`src/rtl/multi_roi_centroid.sv`:
```
// ============================================================================
//  Module      : multi_roi_centroid
//  Description : Streams a raster image and computes one x-centroid per
//                horizontal band (ROI) at the bottom of the frame. Contributing
//                pixels (pixel_in > THRESHOLD) are accumulated with weight 1 or
//                pixel_in. At each band end the sums go to a shared sequential
//                restoring divider. Per-band results are staged and published
//                together, one cycle after band 0 completes.
//  Ports       : clk         - clock
//                rst         - asynchronous active-low reset
//                pixel_in    - raster-order pixel (PIX_W bits)
//                in_ready    - pixel_in valid this cycle
//                centroid_x  - packed per-band centroids, band k at [k*CX_W +: CX_W]
//                roi_found   - per-band valid mask
//                heading     - signed centroid(NUM_ROI-1) - centroid(0)
//                frame_valid - one-cycle pulse when outputs update
//                line_lost   - high when no band is valid
//  Revision    : 1.0 - initial release
// ============================================================================
`default_nettype none

module multi_roi_centroid #(
    parameter int IMG_W      = 640,
    parameter int IMG_H      = 480,
    parameter int PIX_W      = 4,
    parameter int NUM_ROI    = 4,
    parameter int ROI_HEIGHT = 64,
    parameter int THRESHOLD  = 0,
    parameter int WEIGHTED   = 0,
    parameter int MIN_WEIGHT = 1,
    localparam int CX_W      = $clog2(IMG_W) + 1
) (
    input  logic                      clk,
    input  logic                      rst,
    input  logic [PIX_W-1:0]          pixel_in,
    input  logic                      in_ready,
    output logic [NUM_ROI*CX_W-1:0]   centroid_x,
    output logic [NUM_ROI-1:0]        roi_found,
    output logic signed [CX_W:0]      heading,
    output logic                      frame_valid,
    output logic                      line_lost
);

    localparam int X_W   = $clog2(IMG_W);
    localparam int Y_W   = $clog2(IMG_H);
    localparam int ACC_W = PIX_W + $clog2(IMG_W * ROI_HEIGHT) + 1;
    localparam int SXW_W = ACC_W + CX_W;
    localparam int CNT_W = $clog2(SXW_W + 1);
    localparam int B_W   = (NUM_ROI > 1) ? $clog2(NUM_ROI) : 1;

    localparam logic [X_W-1:0]   X_LAST  = X_W'(IMG_W - 1);
    localparam logic [Y_W-1:0]   Y_LAST  = Y_W'(IMG_H - 1);
    localparam logic [31:0]      THR_C   = 32'(THRESHOLD);
    localparam logic [ACC_W-1:0] MIN_W_C = ACC_W'(MIN_WEIGHT);

    typedef enum logic [1:0] {S_IDLE = 2'd0, S_DIV = 2'd1, S_STORE = 2'd2} state_t;

    state_t                    state_q;
    logic [X_W-1:0]            x_q;
    logic [Y_W-1:0]            y_q;
    logic [ACC_W-1:0]          sum_w_q, sum_w_d;
    logic [SXW_W-1:0]          sum_xw_q, sum_xw_d;
    logic [ACC_W-1:0]          rem_q, div_q;
    logic [SXW_W-1:0]          quo_q;       // dividend shifts out, quotient shifts in
    logic [CNT_W-1:0]          cnt_q;
    logic [B_W-1:0]            div_band_q;
    logic [NUM_ROI*CX_W-1:0]   stage_cx_q, stage_cx_d;
    logic [NUM_ROI-1:0]        stage_found_q, stage_found_d;
    logic [NUM_ROI*CX_W-1:0]   centroid_x_q;
    logic [NUM_ROI-1:0]        roi_found_q;
    logic [CX_W:0]             heading_q;
    logic                      frame_valid_q, line_lost_q;

    logic                      w_in_band, w_band_last, w_hit, w_band_end, w_band_ok;
    logic                      w_publish, w_ge;
    logic [B_W-1:0]            w_band;
    logic [ACC_W-1:0]          w_weight;
    logic [ACC_W:0]            w_trial, w_sub;
    logic [CX_W-1:0]           w_cx_top, w_cx_bot;
    logic [CX_W:0]             w_heading;
    logic [31:0]               w_y32;

    // Band lookup: band k spans rows IMG_H-(k+1)*ROI_HEIGHT .. IMG_H-k*ROI_HEIGHT-1.
    always_comb begin
        w_in_band   = 1'b0;
        w_band      = '0;
        w_band_last = 1'b0;
        w_y32       = 32'(y_q);
        for (int k = 0; k < NUM_ROI; k++) begin
            if ((w_y32 >= 32'(IMG_H - (k + 1) * ROI_HEIGHT)) &&
                (w_y32 <= 32'(IMG_H - k * ROI_HEIGHT - 1))) begin
                w_in_band   = 1'b1;
                w_band      = B_W'(k);
                w_band_last = (w_y32 == 32'(IMG_H - k * ROI_HEIGHT - 1));
            end
        end
    end

    always_comb begin
        w_hit    = in_ready && w_in_band && (32'(pixel_in) > THR_C);
        w_weight = '0;
        if (w_hit) begin
            w_weight = (WEIGHTED != 0) ? ACC_W'(pixel_in) : ACC_W'(1);
        end
        // Next sums include the current pixel so the band's last pixel is
        // part of what gets handed to the divider.
        sum_w_d    = sum_w_q + w_weight;
        sum_xw_d   = sum_xw_q + SXW_W'(x_q) * SXW_W'(w_weight);
        w_band_end = in_ready && w_in_band && w_band_last && (x_q == X_LAST);
        w_band_ok  = (sum_w_d >= MIN_W_C) && (sum_w_d != '0);

        // One restoring step: shift in the next dividend bit, subtract if it fits.
        w_trial = {rem_q, quo_q[SXW_W-1]};
        w_ge    = (w_trial >= {1'b0, div_q});
        w_sub   = w_trial - {1'b0, div_q};

        stage_cx_d    = stage_cx_q;
        stage_found_d = stage_found_q;
        w_publish     = 1'b0;
        if (state_q == S_STORE) begin
            stage_cx_d[int'(div_band_q) * CX_W +: CX_W] = quo_q[CX_W-1:0];
            stage_found_d[div_band_q]                   = 1'b1;
            w_publish                                   = (div_band_q == '0);
        end
        if (w_band_end && !w_band_ok) begin
            stage_cx_d[int'(w_band) * CX_W +: CX_W] = '0;
            stage_found_d[w_band]                   = 1'b0;
            w_publish                               = (w_band == '0);
        end

        w_cx_top  = stage_cx_d[(NUM_ROI - 1) * CX_W +: CX_W];
        w_cx_bot  = stage_cx_d[0 +: CX_W];
        w_heading = '0;
        if (stage_found_d[NUM_ROI-1] && stage_found_d[0]) begin
            w_heading = {1'b0, w_cx_top} - {1'b0, w_cx_bot};
        end
    end

    always_ff @(posedge clk or negedge rst) begin
        if (!rst) begin
            state_q       <= S_IDLE;
            x_q           <= '0;
            y_q           <= '0;
            sum_w_q       <= '0;
            sum_xw_q      <= '0;
            rem_q         <= '0;
            div_q         <= '0;
            quo_q         <= '0;
            cnt_q         <= '0;
            div_band_q    <= '0;
            stage_cx_q    <= '0;
            stage_found_q <= '0;
            centroid_x_q  <= '0;
            roi_found_q   <= '0;
            heading_q     <= '0;
            frame_valid_q <= 1'b0;
            line_lost_q   <= 1'b1;
        end else begin
            if (in_ready) begin
                if (x_q == X_LAST) begin
                    x_q <= '0;
                    y_q <= (y_q == Y_LAST) ? '0 : y_q + 1'b1;
                end else begin
                    x_q <= x_q + 1'b1;
                end
            end

            if (w_band_end) begin
                sum_w_q  <= '0;
                sum_xw_q <= '0;
            end else begin
                sum_w_q  <= sum_w_d;
                sum_xw_q <= sum_xw_d;
            end

            stage_cx_q    <= stage_cx_d;
            stage_found_q <= stage_found_d;

            case (state_q)
                S_IDLE: begin
                    if (w_band_end && w_band_ok) begin
                        quo_q      <= sum_xw_d;
                        div_q      <= sum_w_d;
                        rem_q      <= '0;
                        cnt_q      <= '0;
                        div_band_q <= w_band;
                        state_q    <= S_DIV;
                    end
                end
                S_DIV: begin
                    rem_q <= w_ge ? w_sub[ACC_W-1:0] : w_trial[ACC_W-1:0];
                    quo_q <= {quo_q[SXW_W-2:0], w_ge};
                    cnt_q <= cnt_q + 1'b1;
                    if (cnt_q == CNT_W'(SXW_W - 1)) begin
                        state_q <= S_STORE;
                    end
                end
                S_STORE: state_q <= S_IDLE;
                default: state_q <= S_IDLE;
            endcase

            frame_valid_q <= w_publish;
            if (w_publish) begin
                centroid_x_q <= stage_cx_d;
                roi_found_q  <= stage_found_d;
                heading_q    <= w_heading;
                line_lost_q  <= (stage_found_d == '0);
            end
        end
    end

    assign centroid_x  = centroid_x_q;
    assign roi_found   = roi_found_q;
    assign heading     = heading_q;
    assign frame_valid = frame_valid_q;
    assign line_lost   = line_lost_q;

endmodule

`default_nettype wire

```
`config.mk`:
```
export PLATFORM = ihp-sg13g2
export DESIGN_NAME = multi_roi_centroid
export DESIGN_NICKNAME = d
export VERILOG_FILES = /design/src/rtl/multi_roi_centroid.sv
export SDC_FILE = /design/constraint.sdc
export NUM_CORES = 1
export LEC_CHECK = 0
export BUFFER_PORTS_ARGS = -buffer_cell sg13g2_buf_2
export CAP_MARGIN = 20
export CORE_UTILIZATION = 67
export CTS_BUF_LIST = sg13g2_buf_8
export CTS_CLUSTER_DIAMETER = 30
export DETAILED_ROUTE_END_ITERATION = 10
export PLACE_DENSITY = 0.89
export SYNTH_ARGS = -nofsm -noshare
export SYNTH_HDL_FRONTEND = slang
export SYNTH_SLANG_ARGS = --single-unit
```
`constraint.sdc`:
```
create_clock -name clk -period 3.95 [get_ports clk]
set_input_delay 0.395 -clock clk [delete_from_list [all_inputs] [get_ports clk]]
set_output_delay 0.395 -clock clk [all_outputs]
set_load 0.05 [all_outputs]
```
Yosys cells after proc, flatten, opt, wreduce, memory -nomap -nowiden
Cells that the tools add are included.
{"block": "word_totals", "input_bits": 7, "elab_cells": 125, "register_bits": 266, "output_inout_bits": 62}
{"block": "op_classes", "n_mux": 39, "n_lt_le_gt_ge": 15, "shift": 4, "mul": 3, "n_reduce_logical": 25, "n_bitwise": 3, "addsub": 9, "n_eq_ne": 10}
{"operator": "44-bit bitwise mux", "n": 2}
{"operator": "44-bit two-way mux", "n": 2}
{"operator": "11-bit by 33-bit variable shift with 44-bit output, first input constant", "n": 2}
{"operator": "6-bit negation with 33-bit output", "n": 2}
{"operator": "32-bit two-way mux", "n": 2}
{"operator": "32-bit one-hot mux with 2 select lines", "n": 1}
{"operator": "21-bit two-way mux", "n": 3}
{"operator": "11-bit by 33-bit variable part select with 44-bit output", "n": 1}
{"operator": "11-bit by 33-bit variable part select with 44-bit output, first input constant", "n": 1}
{"operator": "21-bit one-hot mux with 2 select lines", "n": 1}
{"operator": "9-bit equality test, second input constant", "n": 4}
{"operator": "9-bit <= comparator, second input constant", "n": 4}
{"operator": "32-bit by 31-bit adder with 32-bit output", "n": 1}
{"operator": "10-bit by 21-bit multiplier with 31-bit output", "n": 1}
{"operator": "9-bit greater-or-equal comparator, second input constant", "n": 3}
{"operator": "22-bit by 21-bit greater-or-equal comparator with 1-bit output", "n": 1}
{"operator": "21-bit adder", "n": 1}
{"operator": "21-bit by 1-bit greater-or-equal comparator with 1-bit output, second input constant", "n": 1}
{"operator": "21-bit nonzero test", "n": 1}
{"operator": "21-bit subtractor", "n": 1}
{"operator": "1-bit logical AND", "n": 14}
{"operator": "1-bit two-way mux", "n": 14}
{"operator": "2-bit by 4-bit multiplier with 6-bit output, second input constant", "n": 2}
{"operator": "12-bit two-way mux", "n": 1}
{"operator": "29 further kinds", "n": 42}

Depth between registers and ports, before layout
Gate-level depths: netlist of run 1.
{"block": "logic_depth", "depth_word": 17, "depth_mapped": 17, "mapped_depth_nobuf": 12}

Least setup slack after synthesis of run 1
Ideal clock, no wire load.
{"block": "synth_path", "path_type": "input port to flip-flop", "start": "in in_ready", "end": "reg heading_q[10] (netlist: heading[10])", "path_slack_ns": 1.511, "required_time_ns": 3.824, "arrival_ns": 2.312, "setup_time_ns": 0.126, "path_buffers": 3, "stages": 15, "cell_sequence": "nand4_1 nor3_2 nand3_1 buf_4 nor3_2 buf_4 nand3_1 buf_4 and3_1 o21ai_1 a221oi_1 or4_1 a221oi_1 or4_1 nand3_1"}
{"block": "synth_via", "elab_chain_len": 11, "elab_cells_between_ends": 17, "classes_between": "add/sub (2); order compare (1); mux (5); reduce/logical (9)"}
{"element": "start: declaration", "line_no": "36", "rtl": "input logic in_ready,"}
{"element": "1-bit logical AND (*)", "line_no": "100, 109"}
{"element": "1-bit logical AND", "line_no": "100", "rtl": "w_hit = in_ready && w_in_band && (32'(pixel_in) > THR_C);"}
{"element": "1-bit two-way mux", "line_no": "102", "rtl": "if (w_hit) begin"}
{"element": "21-bit adder", "line_no": "107", "rtl": "sum_w_d = sum_w_q + w_weight;"}
{"element": "21-bit by 1-bit greater-or-equal comparator with 1-bit output or 21-bit nonzero test (tied branches)", "line_no": "110", "rtl": "w_band_ok = (sum_w_d >= MIN_W_C) && (sum_w_d != '0);"}
{"element": "1-bit logical AND", "line_no": "110"}
{"element": "1-bit zero test", "line_no": "125", "rtl": "if (w_band_end && !w_band_ok) begin"}
{"element": "1-bit logical AND (*)", "line_no": "125"}
{"element": "44-bit two-way mux or 4-bit two-way mux (tied branches)", "line_no": "125"}
{"element": "11-bit by 11-bit subtractor with 12-bit output or 1-bit logical AND (tied branches)", "line_no": "135, 134"}
{"element": "12-bit two-way mux", "line_no": "134", "rtl": "if (stage_found_d[NUM_ROI-1] && stage_found_d[0]) begin"}
{"element": "end signal: assignment", "line_no": "206", "rtl": "heading_q <= w_heading;"}
{"element": "end: declaration", "line_no": "71", "rtl": "logic [CX_W:0] heading_q;"}
Every way passes the cells marked *; elsewhere a longest branch is shown, timed or not.
A chain may end at the register's enable or synchronous reset.

Worst setup path in the final report of run 1
{"block": "layout_path", "start": "reg y_q[8]", "end": "reg heading_q[9] (netlist: heading[9])"}
{"block": "layout_via", "elab_chain_len": 17, "elab_cells_between_ends": 57, "classes_between": "add/sub (3); mul (1); order compare (11); eq/ne (4); shift (2); mux (19); bitwise (2); reduce/logical (15)"}
{"element": "start: declaration", "line_no": "60", "rtl": "logic [Y_W-1:0] y_q;"}
{"element": "start signal: assignment", "line_no": "162", "rtl": "y_q <= (y_q == Y_LAST) ? '0 : y_q + 1'b1;"}
{"element": "branches (longest 17 deep; another with 6-bit negation with 33-bit output)"}
Parallel ways; which one is timed is not known.

==> results.py, run 1 <==
metrics = {
    "status": {
        "status": "complete, but fails checks",
        "violations": "max-fanout violations",
    },
    "synth": {
        "synth.most_common_cell": "dfrbpq_1",
        "syn-mean-instance-area_um2": 16.5,
        "synthTopCellsByArea": "dfrbpq_1 (51%), o21ai_1 (5.2%), nand2_1 (5.1%)",
        "syn_inst": 1547,
        "ys_types": 31,
        "ys_warn_count": 1,
        "synth-seq-cells": 266,
        "synth_top_cell_area_share": 0.511,
        "post-synth-top-area-cell": "dfrbpq_1",
        "syn_nets": 1554,
        "synth_commonest_cells": "dfrbpq_1 (266), nand2_1 (180), o21ai_1 (145)",
        "synth_ff_type": "dfrbpq_1",
        "ys_seq_area_frac": 0.511,
        "syn_area_mm2": 0.0255,
    },
    "critical_path": {
        "start_kind": "flip-flop",
        "arrival_ns": 3.26,
        "r2r_end": "heading[9]",
        "cp.required_ns": 4.14,
        "critPathKind": "reg -> reg",
        "r2r_slack_ns": 0.88,
        "rr_worst_depth": 15,
        "crit_path_end": "heading[9]",
        "reg2reg_from": "y_q[8]",
        "crit_path_end_kind": "flip-flop",
        "worst-path-max-fanout": 8,
        "startpoint": "y_q[8]",
    },
    "placed_design": {
        "placed_area_mm2": 0.0261,
        "gp_congestion": 0.524,
        "dp_slack_ns": 0.890,
        "portBuffers": 68,
        "place_inst": 1620,
        "dp_hpwl_mm": 35.2,
    },
    "clocking": {
        "htree_levels": 4,
        "cts_resized": 0,
        "ctsHoldBuffers": 0,
        "clk_pin_slew_worst_paths_ns": 0.02,
        "insertion_delay_ns": 0.33,
        "cts_buffers": 80,
        "cts_setup_buffers": 0,
        "clk_path_buf_depth": 3,
        "cts_tree": "done",
        "cts_root_buffer": "buf_8",
        "clock-sinks": 266,
    },
    "global_route": {
        "overflow": 0,
        "grt_pass1_wl_mm": 81.1,
        "grt_antenna_before_repair": 0,
        "grt_max_degree": 17,
        "grt_usage": 0.129,
        "grt_pass1_vias": 11835,
    },
    "drt": {
        "antenna_left": 0,
        "drcViolationCount": 0,
        "drt_first_pass_iters": 5,
        "avgViaCountPerCell": 7.09,
        "routed_wl_mm": 51.8,
        "vias": 12338,
        "wl_per_cell_um": 29.8,
        "drtIter0Drc": 1100,
    },
    "die": {
        "io_pins": 69,
        "die-area_mm2": 0.0530,
        "start_util": 0.681,
        "fp-row-count": 51,
        "die_y_um": 230,
        "nWellTaps": 0,
        "core_area_mm2": 0.0375,
        "die_width_um": 230,
    },
    "finish": {
        "drive_gt1_frac": 0.103,
        "diodes": 0,
        "multi_input_area_mm2": 0.0111,
        "stdcell_area_mm2": 0.0284,
        "fin_nets": 1709,
        "fin_cells": 1739,
        "fin_util": 0.759,
        "seqCellArea_mm2": 0.0130,
        "areaGrowthSynthToFinish_pct": 11.5,
        "n_fill_cell": 1407,
    },
    "timing": {
        "layout_setup_ws_ns": 0.880,
        "worstMarginPinSlew_ns": 0.635,
        "hold_viol_final": 0,
        "maxSlewViolCount": 0,
        "drv_fanout": 1,
        "relSlewSlack": 0.747,
        "fin_crit_ns": 3.07,
        "setup_violations": 0,
        "fmax_mhz": 326,
        "fin_crit_sh": 0.777,
        "fin_worst_skew_ns": 0.0145,
        "rsz0062_at_grt": "no",
        "fin_setup_tns_ns": 0,
    },
    "flow_run": {
        "drv_cap": 0,
    },
    "power_and_ir_drop": {
        "p_per_area_mw_per_mm2": 227,
        "peakVddDrop_mv": 4.69,
        "p_leak_uw": 0.787,
    },
    "hold_path": {
        "worstHoldStart": "in_ready",
        "hold_class": "in -> reg",
    },
}
power breakdown:
| part | switching, uW | internal, uW |
|---|---|---|
| registers | 39.3 | 3620 |
| logic | 101 | 63.3 |
| clock network | 939 | 1690 |
| total | 1080 | 5380 |
per-stage QoR:
stage                     hold slack, ns  total power (uW)
after global placement             0.267              3840
after CTS                          0.227              6440
after global routing               0.228              6590
after detailed placement           0.274              3850
final                              0.251              6460
after floorplan                    0.257              3810
critical path, stage by stage, from the launching register on:
cell	delay, ns
dfrbpq_1	0.19
buf_1	0.16
a21oi_1	0.06
nor4_1	0.19
buf_1	0.22
nand4_1	0.22
nand2_1	0.15
buf_1	0.18
nand3_1	0.32
and3_1	0.18
o21ai_1	0.21
a221oi_1	0.16
nor4_1	0.29
a21oi_1	0.18
xnor2_1	0.13
o21ai_1	0.10
layer usage:
metal	routed length [um]	GRT usage	up-vias
Metal3	20600	0.181	691
Metal5	72	0	-
Metal1	-	-	5818
Metal2	27000	0.341	5821
Metal4	4150	0.00958	8
registers in the layout (all words and copies together), names as in the netlist, 6 cells and up:
name	cells
heading	12
x_q	10
sum_w_q	21
centroid_x	44
sum_xw_q	32
div_q	21
y_q	9
rem_q	21
quo_q	32
stage_cx_q	44
cnt_q	6
final cells by class:
class	count	area share
Timing Repair Buffer	201	0.0556
Sequential cell	266	0.458
Clock buffer	89	0.0738
Multi-Input combinational cell	1083	0.391
Clock inverter	30	0.00848
Inverter	70	0.0134
worst min path at each step:
stage	cells after the start	to	slack, ns
after floorplan	1	state_q[1]	0.26
after CTS	2	x_q[0]	0.23
final	2	x_q[0]	0.25
after global routing	2	x_q[0]	0.23
after detailed placement	1	state_q[1]	0.27
after global placement	1	state_q[1]	0.27
cells in the final DEF (no fill, tap or decap), drive strengths merged:
cell / count
nor3: 29
or3: 8
or2: 10
inv: 100
nand2: 180
and2: 55
nor2b: 33
a22oi: 38
nor2: 109
or4: 21
a21oi: 48
a221oi: 16
and3: 9
a21o: 26
mux2: 68
nand3b: 8
xnor2: 70
xor2: 38
and4: 5
nand4: 38
o21ai: 145
dfrbpq: 266
nand2b: 32
nor4: 14
buf: 290
nand3: 83
kinds of logic after synthesis:
logic type,share of synthesized area
xor+xnor,0.0615
compound gates,0.107
mux,0.0484
simple gates,0.219
buf+inv,0.0538
flops,0.511
Power figures use the tool's default switching activity.
==> run 2, diff against run 1 <==
--- a/config.mk
+++ b/config.mk
@@ -7,11 +7,11 @@
 export LEC_CHECK = 0
 export BUFFER_PORTS_ARGS = -buffer_cell sg13g2_buf_2
 export CAP_MARGIN = 20
-export CORE_UTILIZATION = 67
+export CORE_UTILIZATION = 56
 export CTS_BUF_LIST = sg13g2_buf_8
 export CTS_CLUSTER_DIAMETER = 30
 export DETAILED_ROUTE_END_ITERATION = 10
-export PLACE_DENSITY = 0.89
+export PLACE_DENSITY = 0.79
 export SYNTH_ARGS = -nofsm -noshare
 export SYNTH_HDL_FRONTEND = slang
 export SYNTH_SLANG_ARGS = --single-unit
==> constraint.sdc (replaced) <==
create_clock -name clk -period 2.5 [get_ports clk]
set_input_delay 0.25 -clock clk [delete_from_list [all_inputs] [get_ports clk]]
set_output_delay 0.25 -clock clk [all_outputs]
set_load 0.05 [all_outputs]
==> results.py, run 2 (synthesis results as in run 1) <==
metrics = {
    "timing": {
        "fin_worst_skew_ns": 0.0129,
        "fmax_mhz": 424,
        "layout_setup_ws_ns": 0.143,
        "fin_crit_ns": 2.36,
        "maxSlewViolCount": 0,
        "relSlewSlack": 0.817,
        "fin_crit_sh": 0.943,
        "worstMarginPinSlew_ns": 0.459,
        "setup_violations": 0,
        "drv_fanout": 1,
        "hold_viol_final": 0,
    },
    "clocking": {
        "clk_path_buf_depth": 3,
        "cts_tree": "done",
        "clk_pin_slew_worst_paths_ns": 0.03,
        "cts_root_buffer": "buf_8",
        "htree_levels": 4,
        "clock-sinks": 266,
        "insertion_delay_ns": 0.33,
        "ctsHoldBuffers": 0,
        "cts_buffers": 90,
    },
    "finish": {
        "layout_commonest_cell": "dfrbpq_1",
        "final_cell_mix": "dfrbpq_1 (264), nand2_1 (178), buf_1 (164), o21ai_1 (145), buf_8 (110)",
        "fin_cells": 1819,
        "areaGrowthSynthToFinish_pct": 15.7,
        "drive_gt1_frac": 0.133,
        "fin_nets": 1770,
        "diodes": 0,
        "fin_util": 0.654,
    },
    "die": {
        "nWellTaps": 0,
        "fp-row-count": 56,
        "start_util": 0.565,
        "die_y_um": 248,
        "die_width_um": 248,
        "io_pins": 69,
        "core_area_mm2": 0.0451,
        "die-area_mm2": 0.0617,
    },
    "power_and_ir_drop": {
        "power_frac_seq": 0.535,
        "power.internal_uw": 9010,
        "swShare": 0.166,
        "p_leak_uw": 1.18,
        "power.total_uw": 10800,
        "p_comb_frac": 0.024,
        "pwr-share-clk": 0.441,
        "peakVddDrop_mv": 6.78,
        "power_switching_uw": 1800,
        "p_per_area_mw_per_mm2": 366,
    },
    "critical_path": {
        "critPathKind": "reg -> reg",
        "crit_path_end_kind": "flip-flop",
        "cpPeakStageDelay_ns": 0.24,
        "crit_chain": "nand2b_1 -> a21oi_1 -> a221oi_1 -> o21ai_1 -> and3_2 -> nand3b_1 -> a22oi_1 -> nor4_2 -> nor4_2 -> o21ai_1 -> buf_4 -> buf_8 -> buf_2 -> or4_1 -> nand4_1",
        "worst-path-max-fanout": 8,
        "cpMaxStageDelayCell": "dfrbpq_1",
        "cp.required_ns": 2.71,
        "arrival_ns": 2.56,
        "start_kind": "flip-flop",
    },
    "global_route": {
        "grt_antenna_before_repair": 0,
        "grt_pass1_vias": 11735,
        "grt_max_degree": 17,
        "grt_pass1_wl_mm": 77.1,
        "grt_usage": 0.103,
        "overflow": 0,
    },
    "placed_design": {
        "dp_slack_ns": -0.0918,
        "place_inst": 1659,
        "gp_congestion": 0.511,
        "portBuffers": 68,
        "dp_hpwl_mm": 35.7,
    },
    "drt": {
        "metal2Wirelength_mm": 25.8,
        "wl_metal3_mm": 21.0,
        "antenna_left": 0,
        "vias": 11683,
        "drtIter0Drc": 615,
        "drcViolationCount": 0,
        "drt_first_pass_iters": 5,
        "avgViaCountPerCell": 6.42,
        "wl_per_cell_um": 26.6,
        "routed_wl_mm": 48.4,
        "wl_metal4_mm": 1.61,
    },
    "status": {
        "violations": "max-fanout violations",
        "status": "complete, but fails checks",
    },
    "flow_run": {
        "drv_cap": 0,
    },
    "hold_path": {
        "hold_class": "in -> reg",
    },
}
[run 2: cell count changes in the layout (fill, tap and decap cells not counted), moves of 4 or more]
cell / delta
buf_1: +31
buf_2: +14
buf_8: +21
inv_1: +6
inv_2: +5
nor3_1: -4
nor3_2: +4
nor4_1: -6
nor4_2: +6
[run 2: power by group through the flow]
stage	clock network (uW)	logic (uW)	registers [uW]
floorplan	0	231	5780
global placement	0	249	5830
detailed placement	0	254	5830
CTS	4750	257	5780
global route	4980	289	5790
finish	4770	260	5790
[run 2: layer usage]
metal	vias up	GRT usage	part of all wire
Metal1	5968	-	-
Metal2	5397	0.259	0.53
Metal3	310	0.161	0.43
Metal4	8	0.00148	0.033
Metal5	-	0	0.00089
[run 2: path summary, 6_finish.rpt]
kind	from	to	slack [ns]	depth (start not counted)
max	rem_q[4]	rem_q[1]	0.14	15
min	in_ready	x_q[0]	0.10	2
max reg2reg	rem_q[4]	rem_q[1]	0.14	15
min reg2reg	y_q[2]	y_q[2]	0.28	1
max in group asynchronous	rst	sum_xw_q[16]	1.41	5
min in group asynchronous	rst	heading[0]	0.30	2
[run 2: worst max-delay path, delay by kind of cell (launching register included)]
family / cells / cell delay (ns)
AND/OR/NAND/NOR: 7 / 0.98
AO/OA/AOI/OAI: 5 / 0.72
buffers and inverters: 3 / 0.29
flip-flops: 1 / 0.24
[run 2: through the flow]
step | area, um^2 | hold slack, ns | setup TNS (ns)
after global placement | 26500 | 0.271 | 0
after floorplan | 25500 | 0.257 | 0
after detailed placement | 26500 | 0.278 | -0.303
final | 29500 | 0.100 | 0
after CTS | 29300 | 0.0832 | 0
after global routing | 29500 | 0.0901 | -0.163
[run 2: area by class of cell]
class,count,area (um^2)
Fill cell,2115,15600
Sequential cell,266,13000
Multi-Input combinational cell,1083,11200
Clock buffer,106,2500
Timing Repair Buffer,252,2060
Inverter,70,381
Clock inverter,42,314
[run 2: what timing repair did]
item / 4_1_cts / 5_1_grt
setup endpoints to repair: 3 / 48
pin swaps: 1 / 17
gates resized for setup: 0 / 22
hold endpoints to repair: 0 / 0
setup buffers: 1 / 11
==> run 3, diff against run 2 <==
--- a/config.mk
+++ b/config.mk
@@ -12,6 +12,7 @@
 export CTS_CLUSTER_DIAMETER = 30
 export DETAILED_ROUTE_END_ITERATION = 10
 export PLACE_DENSITY = 0.79
+export REMOVE_ABC_BUFFERS = 1
 export SYNTH_ARGS = -nofsm -noshare
 export SYNTH_HDL_FRONTEND = slang
 export SYNTH_SLANG_ARGS = --single-unit
==> results.py, run 3 (synthesis results as in run 1) <==
metrics = {
    "finish": {
        "layout_commonest_cell": "dfrbpq_1",
        "diodes": 0,
        "drive_gt1_frac": 0.133,
        "fin_nets": 1765,
        "multi_input_area_mm2": 0.0112,
        "final_cell_mix": "dfrbpq_1 (264), nand2_1 (180), buf_1 (160), o21ai_1 (145), nor2_1 (108)",
        "fin_cells": 1814,
        "stdcell_area_mm2": 0.0294,
        "seqCellArea_mm2": 0.0130,
        "areaGrowthSynthToFinish_pct": 15.4,
        "n_fill_cell": 2088,
    },
    "global_route": {
        "grt_pass1_vias": 11787,
        "grt_usage": 0.104,
        "grt_antenna_before_repair": 0,
        "grt_max_degree": 17,
        "overflow": 0,
        "grt_pass1_wl_mm": 77.9,
    },
    "drt": {
        "vias": 11807,
        "antenna_left": 0,
        "wl_per_cell_um": 27.1,
        "drtIter0Drc": 790,
        "drcViolationCount": 0,
        "routed_wl_mm": 49.1,
        "avgViaCountPerCell": 6.51,
        "drt_first_pass_iters": 5,
    },
    "power_and_ir_drop": {
        "p_per_area_mw_per_mm2": 367,
        "power.total_uw": 10800,
        "p_leak_uw": 1.19,
        "peakVddDrop_mv": 10.6,
    },
    "clocking": {
        "insertion_delay_ns": 0.34,
        "cts_buffers": 86,
        "ctsHoldBuffers": 0,
        "cts_root_buffer": "buf_8",
        "clk_pin_slew_worst_paths_ns": 0.03,
        "clock-sinks": 266,
        "htree_levels": 4,
        "clk_path_buf_depth": 3,
        "cts_tree": "done",
    },
    "timing": {
        "rsz0062_at_grt": "yes",
        "hold_viol_final": 0,
        "fin_setup_tns_ns": 0,
        "maxSlewViolCount": 0,
        "hold_ws_ns": 0.117,
        "setup_violations": 0,
        "worstMarginPinSlew_ns": 0.393,
        "relSlewSlack": 0.843,
        "fmax_mhz": 419,
        "drv_fanout": 1,
        "fin_crit_ns": 2.39,
        "fin_crit_sh": 0.955,
        "fin_worst_skew_ns": 0.0250,
    },
    "placed_design": {
        "portBuffers": 68,
        "place_inst": 1661,
        "dp_hpwl_mm": 36.3,
        "placed_area_mm2": 0.0265,
        "gp_congestion": 0.502,
    },
    "die": {
        "nWellTaps": 0,
        "fp-row-count": 56,
        "die-area_mm2": 0.0617,
        "die_width_um": 248,
        "core_area_mm2": 0.0451,
        "start_util": 0.565,
        "die_y_um": 248,
        "io_pins": 69,
    },
    "critical_path": {
        "cp.required_ns": 2.72,
        "cpMaxStageDelayCell": "nand4_1",
        "critPathBufInv": 1,
        "crit_family": "simple AND/OR/NAND/NOR gates",
        "critPathKind": "reg -> reg",
        "cpPeakStageDelay_ns": 0.25,
        "crit_chain": "nor4_1 -> nand4_1 -> or3_1 -> a221oi_1 -> buf_1 -> nor2_1 -> nor2b_1 -> nor3_2 -> a221oi_1 -> or4_1 -> a221oi_1 -> or4_1 -> nand3_1",
        "worst-path-max-fanout": 5,
        "crit_path_end_kind": "flip-flop",
        "cpMostUsedCell": "a221oi_1",
        "start_kind": "flip-flop",
        "arrival_ns": 2.61,
    },
    "status": {
        "violations": "max-fanout violations",
        "status": "complete, but fails checks",
    },
    "hold_path": {
        "hold_class": "in -> reg",
    },
    "flow_run": {
        "drv_cap": 0,
    },
}
==> run 3: area by class of cell <==
cell class | count | share of cell area
Multi-Input combinational cell | 1083 | 0.381
Clock buffer | 106 | 0.0849
Sequential cell | 266 | 0.443
Clock inverter | 38 | 0.0102
Timing Repair Buffer | 251 | 0.0683
Inverter | 70 | 0.0129
==> run 3: worst paths after layout <==
check | startpoint | endpoint | slack (ns) | depth (start not counted)
hold / removal | in_ready | x_q[0] | 0.12 | 2
hold reg to reg | y_q[2] | y_q[2] | 0.28 | 1
min in group asynchronous | rst | frame_valid | 0.18 | 1
setup / recovery | sum_w_q[15] | heading[10] | 0.11 | 13
max in group asynchronous | rst | div_q[13] | 1.44 | 5
setup reg to reg | sum_w_q[15] | heading[10] | 0.11 | 13
==> run 3: power by group <==
group	total (uW)	switching, uW	internal (uW)
Clock	4760	1570	3180
Sequential	5790	70.3	5720
Combinational	250	149	101
==> run 3: worst register-to-register path: stages, from the launching register on <==
cell	delay, ns
dfrbpq_1	0.21
nor4_1	0.23
nand4_1	0.25
or3_1	0.22
a221oi_1	0.21
buf_1	0.16
nor2_1	0.10
nor2b_1	0.15
nor3_2	0.08
a221oi_1	0.18
or4_1	0.16
a221oi_1	0.07
or4_1	0.23
nand3_1	0.05
==> run 3: metrics by stage <==
step	worst slack, ns	utilization
floorplan	-1.83	-
global placement	0.198	0.586
detailed placement	0.0963	0.586
CTS	0.0434	0.648
global route	-0.0460	0.653
finish	0.112	0.653
==> run 3: repair_timing <==
action                                  in CTS  in global routing
endpoints found under the setup margin       0                 91
setup buffers                                0                  9
resized for setup                            0                 19
==> run 3: metal layers <==
| layer | routed length, um | part of all wire | track usage |
|---|---|---|---|
| Metal5 | 70 | 0.0014 | 0.000281 |
| Metal2 | 25700 | 0.52 | 0.259 |
| Metal3 | 21700 | 0.44 | 0.166 |
| Metal4 | 1610 | 0.033 | 0.00155 |
